==> src/rtl/pawn_move_gen_if.sv <==
// Shared board/piece types and the request/move-stream interface of the
// pawn move generator.

package pawn_pkg;
    typedef enum logic {WHITE = 1'b0, BLACK = 1'b1} color_t;

    typedef enum logic [2:0] {
        EMPTY  = 3'd0,
        PAWN   = 3'd1,
        KNIGHT = 3'd2,
        BISHOP = 3'd3,
        ROOK   = 3'd4,
        QUEEN  = 3'd5,
        KING   = 3'd6
    } piece_t;

    typedef struct packed {
        color_t color;
        piece_t piece;
    } fullpiece_t;

    typedef fullpiece_t [63:0] board_t;
endpackage

interface pawn_move_gen_if #(parameter int CNT_W = 9);
    logic                start;
    pawn_pkg::color_t    side;
    pawn_pkg::board_t    board;
    logic                busy;
    logic                mv_valid;
    logic                mv_ready;
    logic [5:0]          mv_from;
    logic [5:0]          mv_to;
    logic                mv_capture;
    logic                mv_promote;
    logic                done;
    logic [CNT_W-1:0]    move_count;

    // generator side
    modport master (
        input  start, side, board, mv_ready,
        output busy, mv_valid, mv_from, mv_to, mv_capture, mv_promote,
               done, move_count
    );

    // requester / move-list side
    modport slave (
        output start, side, board, mv_ready,
        input  busy, mv_valid, mv_from, mv_to, mv_capture, mv_promote,
               done, move_count
    );
endinterface

==> src/rtl/pawn_move_gen.sv <==
// Pawn move generator: snapshots the board on start, walks squares 0..63 one
// per cycle, and streams each pseudo-legal push/capture of the chosen side.
// Index layout is {row, col}; pawns advance along the column axis.

module pawn_move_gen
    import pawn_pkg::*;
#(
    parameter int CNT_W = 9
) (
    input  logic clk,
    input  logic rst_n,
    pawn_move_gen_if.master bus
);

    typedef enum logic [1:0] {S_IDLE, S_SCAN, S_EMIT, S_DONE} state_t;

    state_t           state, state_n;
    board_t           snap;
    color_t           side_q, side_n;
    logic [5:0]       sq, sq_n;
    logic [3:0]       mask, mask_n;
    logic [CNT_W-1:0] cnt, cnt_n;
    logic             load;

    logic [2:0]       row, col, col1, col2, last_col, start_col, tcol;
    fullpiece_t       pc, t1, t2, tl, tr;
    logic             own;
    logic [3:0]       cand, sel;
    logic [5:0]       to_idx;
    logic             emit;

    // Candidate mask for the square under the scan pointer. Neighbour indices
    // may wrap arithmetically, but every such candidate is gated off by the
    // last-column / edge-row terms, so no off-board target ever escapes.
    always_comb begin
        row       = sq[5:3];
        col       = sq[2:0];
        pc        = snap[sq];
        last_col  = (side_q == BLACK) ? 3'd0 : 3'd7;
        start_col = (side_q == BLACK) ? 3'd6 : 3'd1;
        col1      = (side_q == BLACK) ? col - 3'd1 : col + 3'd1;
        col2      = (side_q == BLACK) ? col - 3'd2 : col + 3'd2;
        t1        = snap[{row, col1}];
        t2        = snap[{row, col2}];
        tl        = snap[{row - 3'd1, col1}];
        tr        = snap[{row + 3'd1, col1}];
        own       = (pc.piece == PAWN) && (pc.color == side_q) && (col != last_col);
        cand[0]   = own && (t1.piece == EMPTY);
        cand[1]   = own && (col == start_col) && (t1.piece == EMPTY) && (t2.piece == EMPTY);
        cand[2]   = own && (row != 3'd0) && (tl.piece != EMPTY) && (tl.color != side_q);
        cand[3]   = own && (row != 3'd7) && (tr.piece != EMPTY) && (tr.color != side_q);
    end

    // Present the lowest pending candidate; outputs read zero outside EMIT and
    // only depend on held registers, so they stay frozen while stalled.
    always_comb begin
        sel    = mask & (~mask + 4'd1);
        to_idx = {row, col1};
        tcol   = col1;
        if (sel[1]) begin
            to_idx = {row, col2};
            tcol   = col2;
        end else if (sel[2]) begin
            to_idx = {row - 3'd1, col1};
        end else if (sel[3]) begin
            to_idx = {row + 3'd1, col1};
        end
        emit           = (state == S_EMIT);
        bus.mv_valid   = emit;
        bus.mv_from    = emit ? sq : 6'd0;
        bus.mv_to      = emit ? to_idx : 6'd0;
        bus.mv_capture = emit && (sel[2] || sel[3]);
        bus.mv_promote = emit && (tcol == last_col);
        bus.busy       = (state != S_IDLE);
        bus.done       = (state == S_DONE);
        bus.move_count = cnt;
    end

    // Next-state and datapath update decisions.
    always_comb begin
        state_n = state;
        sq_n    = sq;
        mask_n  = mask;
        cnt_n   = cnt;
        side_n  = side_q;
        load    = 1'b0;
        case (state)
            S_IDLE: begin
                if (bus.start) begin
                    load    = 1'b1;
                    side_n  = bus.side;
                    sq_n    = 6'd0;
                    mask_n  = 4'd0;
                    cnt_n   = '0;
                    state_n = S_SCAN;
                end
            end
            S_SCAN: begin
                if (cand != 4'd0) begin
                    mask_n  = cand;
                    state_n = S_EMIT;
                end else if (sq == 6'd63) begin
                    state_n = S_DONE;
                end else begin
                    sq_n = sq + 6'd1;
                end
            end
            S_EMIT: begin
                if (bus.mv_ready) begin
                    mask_n = mask & ~sel;
                    if (cnt != '1) cnt_n = cnt + 1'b1;
                    if ((mask & ~sel) == 4'd0) begin
                        if (sq == 6'd63) begin
                            state_n = S_DONE;
                        end else begin
                            sq_n    = sq + 6'd1;
                            state_n = S_SCAN;
                        end
                    end
                end
            end
            S_DONE: state_n = S_IDLE;
            default: state_n = S_IDLE;
        endcase
    end

    // State register.
    always_ff @(posedge clk or negedge rst_n) begin
        if (!rst_n) state <= S_IDLE;
        else        state <= state_n;
    end

    // Scan pointer, pending mask, side and move counter.
    always_ff @(posedge clk or negedge rst_n) begin
        if (!rst_n) begin
            sq     <= 6'd0;
            mask   <= 4'd0;
            cnt    <= '0;
            side_q <= WHITE;
        end else begin
            sq     <= sq_n;
            mask   <= mask_n;
            cnt    <= cnt_n;
            side_q <= side_n;
        end
    end

    // Board snapshot, frozen for the whole scan.
    always_ff @(posedge clk) begin
        if (load) snap <= bus.board;
    end

endmodule

==> src/flat_wrapper.sv <==
// flat-port wrapper written by rule: the top's interface ports become plain ports
module pawn_move_gen_flat import pawn_pkg::*;
#(
    parameter int CNT_W = 9
)
  (clk, rst_n, bus_start, bus_side, bus_board, bus_mv_ready, bus_busy, bus_mv_valid, bus_mv_from, bus_mv_to, bus_mv_capture, bus_mv_promote, bus_done, bus_move_count);
  pawn_move_gen_if #(.CNT_W(CNT_W)) bus_i ();
  input  logic clk;
  input  logic rst_n;
  input wire logic [$bits(bus_i.start)-1:0] bus_start;
  input wire logic [$bits(bus_i.side)-1:0] bus_side;
  input wire logic [$bits(bus_i.board)-1:0] bus_board;
  input wire logic [$bits(bus_i.mv_ready)-1:0] bus_mv_ready;
  output wire logic [$bits(bus_i.busy)-1:0] bus_busy;
  output wire logic [$bits(bus_i.mv_valid)-1:0] bus_mv_valid;
  output wire logic [$bits(bus_i.mv_from)-1:0] bus_mv_from;
  output wire logic [$bits(bus_i.mv_to)-1:0] bus_mv_to;
  output wire logic [$bits(bus_i.mv_capture)-1:0] bus_mv_capture;
  output wire logic [$bits(bus_i.mv_promote)-1:0] bus_mv_promote;
  output wire logic [$bits(bus_i.done)-1:0] bus_done;
  output wire logic [$bits(bus_i.move_count)-1:0] bus_move_count;
  assign bus_i.start = bus_start;
  assign bus_i.side = bus_side;
  assign bus_i.board = bus_board;
  assign bus_i.mv_ready = bus_mv_ready;
  assign bus_busy = bus_i.busy;
  assign bus_mv_valid = bus_i.mv_valid;
  assign bus_mv_from = bus_i.mv_from;
  assign bus_mv_to = bus_i.mv_to;
  assign bus_mv_capture = bus_i.mv_capture;
  assign bus_mv_promote = bus_i.mv_promote;
  assign bus_done = bus_i.done;
  assign bus_move_count = bus_i.move_count;
  pawn_move_gen #(.CNT_W(CNT_W)) u_core (.clk(clk), .rst_n(rst_n), .bus(bus_i));
endmodule
==> config.mk <==
export PLATFORM = ihp-sg13g2
export DESIGN_NAME = pawn_move_gen_flat
export DESIGN_NICKNAME = d
export VERILOG_FILES = /design/src/rtl/pawn_move_gen_if.sv /design/src/rtl/pawn_move_gen.sv /design/src/flat_wrapper.sv
export SDC_FILE = /design/constraint.sdc
export NUM_CORES = 1
export LEC_CHECK = 0
export BUFFER_PORTS_ARGS = -buffer_cell sg13g2_buf_2
export CAP_MARGIN = 20
export CORE_MARGIN = 22
export CORE_UTILIZATION = 41
export DETAILED_ROUTE_END_ITERATION = 8
export PLACE_DENSITY = 0.7
export SLEW_MARGIN = 20
export SYNTH_ARGS = -nofsm -noshare
export SYNTH_HDL_FRONTEND = slang
export SYNTH_SLANG_ARGS = --single-unit
export TNS_END_PERCENT = 5
==> constraint.sdc <==
create_clock -name clk -period 2.71 [get_ports clk]
set_input_delay 0 -clock clk [delete_from_list [all_inputs] [get_ports clk]]
set_output_delay 0 -clock clk [all_outputs]
set_load 0.01 [all_outputs]
==> flow_metrics.tcl, run 1 <==
set metrics [dict create \
    run_status "complete, no violations" \
    setup_viol 0 \
    cts_root_buffer "buf_8" \
    final_common_cell "buf_2" \
    synth_top_flop_cell "dfrbpq_1" \
    instances_no_fill 2221 \
    syn_area_per_cell_um2 21.3 \
    insertion_delay_ps 330 \
    multiInputGateArea_um2 13400 \
    ys_seq_area_frac 0.479 \
    period_share 0.956 \
    place_ws_ps 119 \
    whs_path_depth 5 \
    synth_area_um2 28400 \
    clock-sinks 278 \
    vias 13700 \
    synthCells 1333 \
    drt_first_iter_violations 926 \
    fin_crit_ps 2590 \
    hold_violations 0 \
    worstMarginPinSlew_ps 425 \
    core_area_um2 68600 \
    critPathKind "register to register" \
    final_nets 2478 \
    grt_pass1_vias 14200 \
    grt_use_total 0.107 \
    drive_gt1_frac 0.170 \
    fp-row-count 69 \
    via_per_inst 6.15 \
    taps 0 \
    path_max_fanout 8 \
    cts_tree "done" \
    antennaDiodeCount 0 \
    cts_max_level 3 \
    drt-total-wl_mm 78.8 \
    cts.reportedPaths.clkPinSlew_ps 30 \
    worst_slack_ps 120 \
    grt_overflow 0 \
    grt_pass1_wl_mm 113 \
    seq_area_um2 13600 \
    fmax_ghz 0.386 \
    antenna_found_initial 0 \
    p_per_area_nw_per_um2 539 \
    crit_required_ps 2900 \
    slew_headroom 0.830 \
    hp-class "primary input to register" \
    dp_hpwl_mm 58.6 \
    die_w_um 307 \
    tns_ps 0 \
    dieArea_um2 94400 \
    power.total_mw 21.0 \
    drtPass1Iterations 5 \
    r2r_end "u_core.sq[0]" \
    p_sw_mw 6.07 \
    critical_path_arrival_ps 2780 \
    fin_util 0.569 \
    startpoint "u_core.sq[1]" \
    wl_per_cell_um 35.5 \
    ant_nets 0 \
    n_fill_cell 3429 \
    power_frac_clock 0.173 \
    final_max_slew_viol_count 0 \
    maxCapViolCount 0 \
    drv_fanout 0 \
    min_to "u_core.mask[1]" \
    seq_power_share 0.448 \
    io_pins 287 \
    r2r_slack_ps 120 \
    yosysUniqueCellTypes 38 \
    p_int_mw 15.0 \
    r2r_cells 14 \
    peakVddDrop_uv 27100 \
    p_leak_nw 2180 \
    cp-start-kind "register" \
    die_h_um 307 \
    grt_max_degree 9 \
    fin_worst_skew_ps 14.1 \
    gp_congestion 0.565 \
    dp.cells 1907 \
    crit_path_end_kind "register" \
    port_buffers 286 \
    layout_common_cells "buf_2, mux2_1, dfrbpq_1, dlygate4sd3_1, tiehi" \
    yosysWarnings 1 \
    combinationalPowerShare 0.378 \
    cts_buffers 44 \
    area_growth_pct 37.3 \
    cts.path.max_buffers 3 \
    rr_startpoint "u_core.sq[1]" \
    p_sw_frac 0.289 \
    hold_start "bus_mv_ready" \
    drc_errors 0 \
    synth-seq-cells 278 \
    start_util 0.414 \
]
## metal layers
layer / global-route usage / up-vias / wire length, um
Metal2: 0.264 / 6364 / 39700
Metal1: - / 6730 / -
Metal4: 0.00401 / 14 / 4150
Metal3: 0.169 / 553 / 34700
Metal5: 0.000436 / - / 188
## logic make-up (layout without fill, tap and decap cells)
logic type / count (synthesis) / in the layout / share of synthesized area
other cells: 1 / 256 / 0.000255
simple gates: 371 / 371 / 0.115
compound gates: 156 / 156 / 0.0582
mux: 373 / 373 / 0.288
flops: 278 / 278 / 0.479
xor+xnor: 18 / 18 / 0.00919
buf+inv: 136 / 769 / 0.0505
## flip-flops by register name (all words and copies together), names as in the netlist
name,count
u_core.side_q,1
u_core.snap,256
u_core.sq,6
u_core.bus.move_count,9
u_core.mask,4
u_core.state,2
## through the flow
step	cell area (um2)	hold slack, ps
finish	39000	103
global route	39000	81.7
CTS	39000	66.9
detailed placement	32700	189
global placement	32700	185
floorplan	30300	95.6
## layout make-up
| type | count | area share |
|---|---|---|
| Sequential cell | 278 | 0.349 |
| Multi-Input combinational cell | 918 | 0.342 |
| Timing Repair Buffer | 698 | 0.206 |
| Clock buffer | 49 | 0.0519 |
| Tie cell | 256 | 0.0476 |
| Inverter | 21 | 0.00298 |
| Clock inverter | 1 | 0.000186 |
## critical path, stage by stage, from the launching register on
cell      delay [ps]
dfrbpq_1         250
xor2_1           240
buf_2            240
buf_1            200
mux4_1           270
mux2_2           160
o21ai_1          130
nor4_2            80
xnor2_1          150
o21ai_1          150
buf_1            140
a21oi_1           60
a221oi_1         160
buf_2            130
a22oi_1           80
## cell usage after synthesis (all sizes together) (10+ instances only)
| cell type | instances | area [um2] |
|---|---|---|
| a21o | 24 | 305 |
| a21oi | 34 | 308 |
| a221oi | 18 | 261 |
| a22oi | 30 | 325 |
| and2 | 10 | 90.7 |
| buf | 115 | 1320 |
| dfrbpq | 278 | 13600 |
| inv | 21 | 116 |
| mux2 | 302 | 5480 |
| mux4 | 71 | 2710 |
| nand2 | 44 | 323 |
| nand2b | 16 | 145 |
| nand3 | 19 | 172 |
| nand4 | 13 | 142 |
| nor2 | 119 | 882 |
| nor2b | 13 | 129 |
| nor3 | 93 | 844 |
| nor4 | 19 | 218 |
| o21ai | 50 | 454 |
| xnor2 | 12 | 174 |
## power by group through the flow
stage | combinational, mW | sequential, mW | clock [mW]
floorplan | 6.21 | 8.88 | 0
global placement | 7.37 | 9.41 | 0
detailed placement | 7.48 | 9.46 | 0
CTS | 7.78 | 9.42 | 3.66
global route | 8.51 | 9.61 | 3.81
finish | 7.96 | 9.43 | 3.64
## worst max-delay path by stage
stage | end | slack (ps)
floorplan | u_core.mask[2] | 630
detailed placement | u_core.sq[0] | 120
finish | u_core.sq[0] | 120
global route | u_core.sq[0] | -20
CTS | u_core.sq[0] | 80
global placement | u_core.sq[0] | 150
## timing repair
| action | CTS | global route |
|---|---|---|
| setup endpoints to repair | 0 | 11 |
| hold buffers | 259 | 0 |
| endpoints found under the hold margin | 263 | 0 |
| resized for setup | 0 | 5 |
| setup buffers | 0 | 5 |
(Power assumes the default switching activity.)
==> run 2, diff against run 1 <==
Settings changed: BUFFER_PORTS_ARGS -buffer_cell sg13g2_buf_2 to -buffer_cell sg13g2_buf_4.
==> flow_metrics.tcl, run 2 (same netlist as run 1, synthesis figures left out) <==
set metrics [dict create \
    grt.metal3_usage 0.171 \
    wl_per_cell_um 35.7 \
    ant_nets 0 \
    grt_util_metal2 0.267 \
    grt_overflow 0 \
    layout_common_cells "mux2_1, buf_4, dfrbpq_1, dlygate4sd3_1, tiehi" \
    fin_crit_ps 2550 \
    peakVddDrop_uv 27100 \
    core_area_um2 68600 \
    cts_root_buffer "buf_8" \
    dp_hpwl_mm 58.9 \
    seq_area_um2 13600 \
    antennaDiodeCount 0 \
    io_pins 287 \
    vias 13500 \
    cts.reportedPaths.clkPinSlew_ps 30 \
    start_util 0.414 \
    grt_use_total 0.108 \
    setup_viol 0 \
    power.total_mw 21.2 \
    final_nets 2479 \
    p_per_area_nw_per_um2 522 \
    cp-start-kind "register" \
    antenna_found_initial 0 \
    slew_headroom 0.814 \
    cts_max_level 3 \
    drt-total-wl_mm 79.2 \
    dieArea_um2 94400 \
    worst_slack_ps 157 \
    die_w_um 307 \
    multiInputGateArea_um2 13400 \
    tns_ps 0 \
    drv_fanout 0 \
    placed_area_um2 34300 \
    die_h_um 307 \
    design_area_um2 40700 \
    crit_path_end_kind "register" \
    clock-sinks 278 \
    maxCapViolCount 0 \
    top_usage_layer "Metal2" \
    path_max_fanout 8 \
    area_growth_pct 43.1 \
    drt_first_iter_violations 914 \
    grt_pass1_wl_mm 115 \
    grt_pass1_vias 14300 \
    n_fill_cell 3298 \
    critical_path_arrival_ps 2740 \
    insertion_delay_ps 320 \
    p_leak_nw 2130 \
    cts_buffers 44 \
    drtPass1Iterations 5 \
    largest_reg_flops 256 \
    crit_required_ps 2900 \
    cts_tree "done" \
    fp-row-count 69 \
    top_register "u_core.snap" \
    place_ws_ps 116 \
    port_buffers 286 \
    hp-class "primary input to register" \
    run_status "complete, no violations" \
    fmax_ghz 0.392 \
    use_metal4 0.00428 \
    via_per_inst 6.06 \
    gp_congestion 0.560 \
    final_common_cell "mux2_1" \
    grt_max_degree 9 \
    cts.path.max_buffers 3 \
    drc_errors 0 \
    taps 0 \
    hold_violations 0 \
    rsz0062_at_grt "no" \
    fin_worst_skew_ps 13.9 \
    period_share 0.942 \
    worstMarginPinSlew_ps 466 \
    critPathKind "register to register" \
    drive_gt1_frac 0.171 \
    final_max_slew_viol_count 0 \
]
[run 2: critical path, stage by stage, from the launching register on]
cell,delay (ps)
dfrbpq_2,250
xor2_1,170
buf_8,120
buf_2,150
buf_1,130
mux4_1,260
mux4_1,220
o21ai_1,90
nand2b_1,80
a221oi_1,270
buf_1,190
o21ai_1,90
o21ai_1,180
a21oi_1,110
a21o_1,120
[run 2: metal layers]
| layer | vias up | routed length, um |
|---|---|---|
| Metal5 | - | 15 |
| Metal4 | 2 | 3350 |
| Metal3 | 411 | 34900 |
| Metal2 | 6334 | 41000 |
| Metal1 | 6720 | - |
[run 2: cell type report]
cell class,count,share of cell area
sequential,278,0.335
multi-input combinational,918,0.329
timing repair buffer,699,0.238
clock buffer,49,0.0498
tie,256,0.0457
inverter,21,0.00286
clock inverter,1,0.000178
[run 2: timing repair]
item | 4_1_cts | 5_1_grt
gates resized for setup | 0 | 2
endpoints found under the setup margin | 0 | 11
hold buffers | 259 | 0
endpoints found under the hold margin | 264 | 0
setup buffers | 0 | 6
[run 2: report_power, final]
| group | switching [mW] | internal (mW) |
|---|---|---|
| sequential | 1.17 | 8.26 |
| clock | 1.26 | 2.38 |
| combinational | 3.67 | 4.48 |
| total | 6.10 | 15.1 |
[run 2: final timing paths]
path / start / endpoint / slack (ps) / depth (start not counted)
max: u_core.sq[1] / u_core.sq[4] / 160 / 14
min reg2reg: u_core.snap[38] / u_core.snap[38] / 320 / 1
min in group asynchronous: rst_n / u_core.bus.move_count[6] / 260 / 2
min: bus_mv_ready / u_core.mask[1] / 130 / 5
max in group asynchronous: rst_n / u_core.sq[4] / 1710 / 5
max reg2reg: u_core.sq[1] / u_core.sq[4] / 160 / 14
[run 2: through the flow]
stage / hold slack, ps / cells / utilization
after floorplan: 95.6 / 1588 / -
after global placement: 168 / 1907 / 0.500
after detailed placement: 172 / 1907 / 0.500
after CTS: 100 / 2216 / 0.592
after global routing: 133 / 2222 / 0.593
final: 132 / 2222 / 0.593
==> run 3, diff against run 2 <==
Settings changed: ABC_AREA from default to 1, TNS_END_PERCENT 5 to 10.
==> flow_metrics.tcl, run 3 <==
set metrics [dict create \
    run_status "complete, no violations" \
    cts.path.max_buffers 3 \
    placed_area_um2 35300 \
    power.total_mw 20.3 \
    path_max_fanout 7 \
    instances_no_fill 2916 \
    grt.metal3_usage 0.176 \
    cts.reportedPaths.clkPinSlew_ps 30 \
    wl_metal4_mm 5.34 \
    fmax_ghz 0.398 \
    use_metal4 0.00847 \
    p_per_area_nw_per_um2 490 \
    critPathKind "register to register" \
    yosysWarnings 1 \
    cts_root_buffer "buf_8" \
    syn_area_per_cell_um2 14.6 \
    place_ws_ps 268 \
    rr_startpoint "u_core.sq[1]" \
    grt_util_metal2 0.260 \
    path_cells "buf_1 -> buf_1 -> nand2_2 -> inv_2 -> buf_1 -> nand2_1 -> nand3_1 -> nand3_1 -> nor2b_1 -> nand3_1 -> nand3_1 -> nand2_1 -> nand2_1 -> nor2_1 -> nand2_2 -> nand3_1 -> buf_1 -> nand3_1 -> nand2_1 -> nand2_1" \
    drc_errors 0 \
    largest_reg_flops 256 \
    gp_congestion 0.568 \
    drt_first_iter_violations 1022 \
    synth_area_um2 29300 \
    taps 0 \
    cts_setup_buffers 0 \
    worst_slack_ps 196 \
    yosys.area.top_type_share 0.464 \
    io_pins 287 \
    synth_top_flop_cell "dfrbpq_1" \
    final_nets 3173 \
    wl_per_cell_um 28.2 \
    final_common_cell "nand2_1" \
    grt_overflow 0 \
    yosys-top-cells-area "dfrbpq_1, nand2_1, mux2_1" \
    fin_crit_ps 2510 \
    ant_nets 0 \
    tns_ps 0 \
    period_share 0.928 \
    slowest_delay_ps 250 \
    crit_required_ps 2900 \
    crit_path_end_kind "register" \
    top_usage_layer "Metal2" \
    ys_seq_area_frac 0.464 \
    drt-total-wl_mm 82.3 \
    p_leak_nw 2170 \
    antenna_found_initial 1 \
    dp.cells 2608 \
    drive_gt1_frac 0.132 \
    crit_path_frequent_cell "nand3_1" \
    grt_max_degree 9 \
    wl_metal2_mm 39.8 \
    fin_util 0.587 \
    worstMarginPinSlew_ps 412 \
    slew_headroom 0.836 \
    yosys.area.top_type "dfrbpq_1" \
    synthMostInstantiatedCell "nand2_1" \
    dp_hpwl_mm 63.4 \
    via_per_inst 5.66 \
    final_max_slew_viol_count 0 \
    cts_buffers 44 \
    startpoint "u_core.sq[1]" \
    grt_pass1_vias 16700 \
    wl_metal3_mm 37.1 \
    clock-sinks 278 \
    fp-row-count 70 \
    synthCells 2008 \
    top_register "u_core.snap" \
    core_area_um2 70700 \
    insertion_delay_ps 310 \
    die_w_um 312 \
    setup_viol 0 \
    synth_common_cells "nand2_1, dfrbpq_1, nand3_1" \
    vias 16500 \
    synth-seq-cells 278 \
    maxCapViolCount 0 \
    drv_fanout 0 \
    port_buffers 286 \
    cts_tree "done" \
    layout_common_cells "nand2_1, buf_4, dfrbpq_1, dlygate4sd3_1, tiehi" \
    fin_worst_skew_ps 7.13 \
    hold_violations 0 \
    start_util 0.415 \
    drtPass1Iterations 5 \
    hp-class "primary input to register" \
    grt_pass1_wl_mm 121 \
    rsz0062_at_grt "no" \
    antennaDiodeCount 0 \
    cp-start-kind "register" \
    yosysUniqueCellTypes 31 \
    design_area_um2 41500 \
    slowest_stage "dfrbpq_1" \
    hold_slack_ps 144 \
    die_h_um 312 \
    critical_path_arrival_ps 2710 \
    hold_start "bus_mv_ready" \
    crit_buf_inv 5 \
    grt_use_total 0.109 \
    peakVddDrop_uv 12300 \
    cts_max_level 3 \
    dieArea_um2 97000 \
    area_growth_pct 41.6 \
    path_delay_family "simple AND/OR/NAND/NOR gates" \
    n_fill_cell 3627 \
]
==> run 3: report_power, final <==
part	switching, mW	internal (mW)
Combinational	4.53	3.17
Sequential	0.760	8.23
Clock	1.27	2.38
==> run 3: worst paths after layout <==
check | to | slack [ps] | cells past startpoint
worst max-delay path | u_core.mask[1] | 200 | 20
worst min-delay path | u_core.mask[3] | 140 | 5
worst max register to register | u_core.mask[1] | 200 | 20
worst min register to register | u_core.snap[70] | 300 | 2
max in group asynchronous | u_core.mask[2] | 2070 | 3
min in group asynchronous | u_core.bus.move_count[5] | 300 | 2
==> run 3: per-layer routing <==
metal	share of wire	vias up
Metal5	0.0022	-
Metal4	0.065	32
Metal3	0.45	656
Metal2	0.48	7458
Metal1	-	8346
==> run 3: timing repair <==
| action | 4_1_cts | 5_1_grt |
|---|---|---|
| endpoints found under the hold margin | 263 | 0 |
| endpoints found under the setup margin | 0 | 6 |
| hold buffers | 258 | 0 |
| resized for setup | 0 | 6 |
==> run 3: cell type report <==
cell class	count	area, um2	area share
clock buffer	49	2030	0.0488
inverter	164	905	0.0218
sequential	278	13600	0.328
clock inverter	1	7.26	0.000175
multi-input combinational	1437	13300	0.320
tie	256	1860	0.0447
timing repair buffer	731	9820	0.236
==> run 3: cell families after synthesis <==
family	count (synthesis)	synth area share
AO/OA/AOI/OAI	290	0.0902
buffers and inverters	292	0.0823
other	1	0.000247
AND/OR/NAND/NOR	997	0.272
multiplexers	141	0.0872
XOR/XNOR	9	0.00445
flip-flops	278	0.464
==> run 3: worst register-to-register path: stages, from the launching register on <==
cell      delay, ps
dfrbpq_1        250
buf_1           210
buf_1           210
nand2_2         120
inv_2            80
buf_1           170
nand2_1          80
nand3_1          60
nand3_1         100
nor2b_1         100
nand3_1          50
nand3_1          80
nand2_1          80
nand2_1          90
nor2_1          140
nand2_2          80
nand3_1          70
buf_1           130
nand3_1         160
nand2_1          80
nand2_1          50
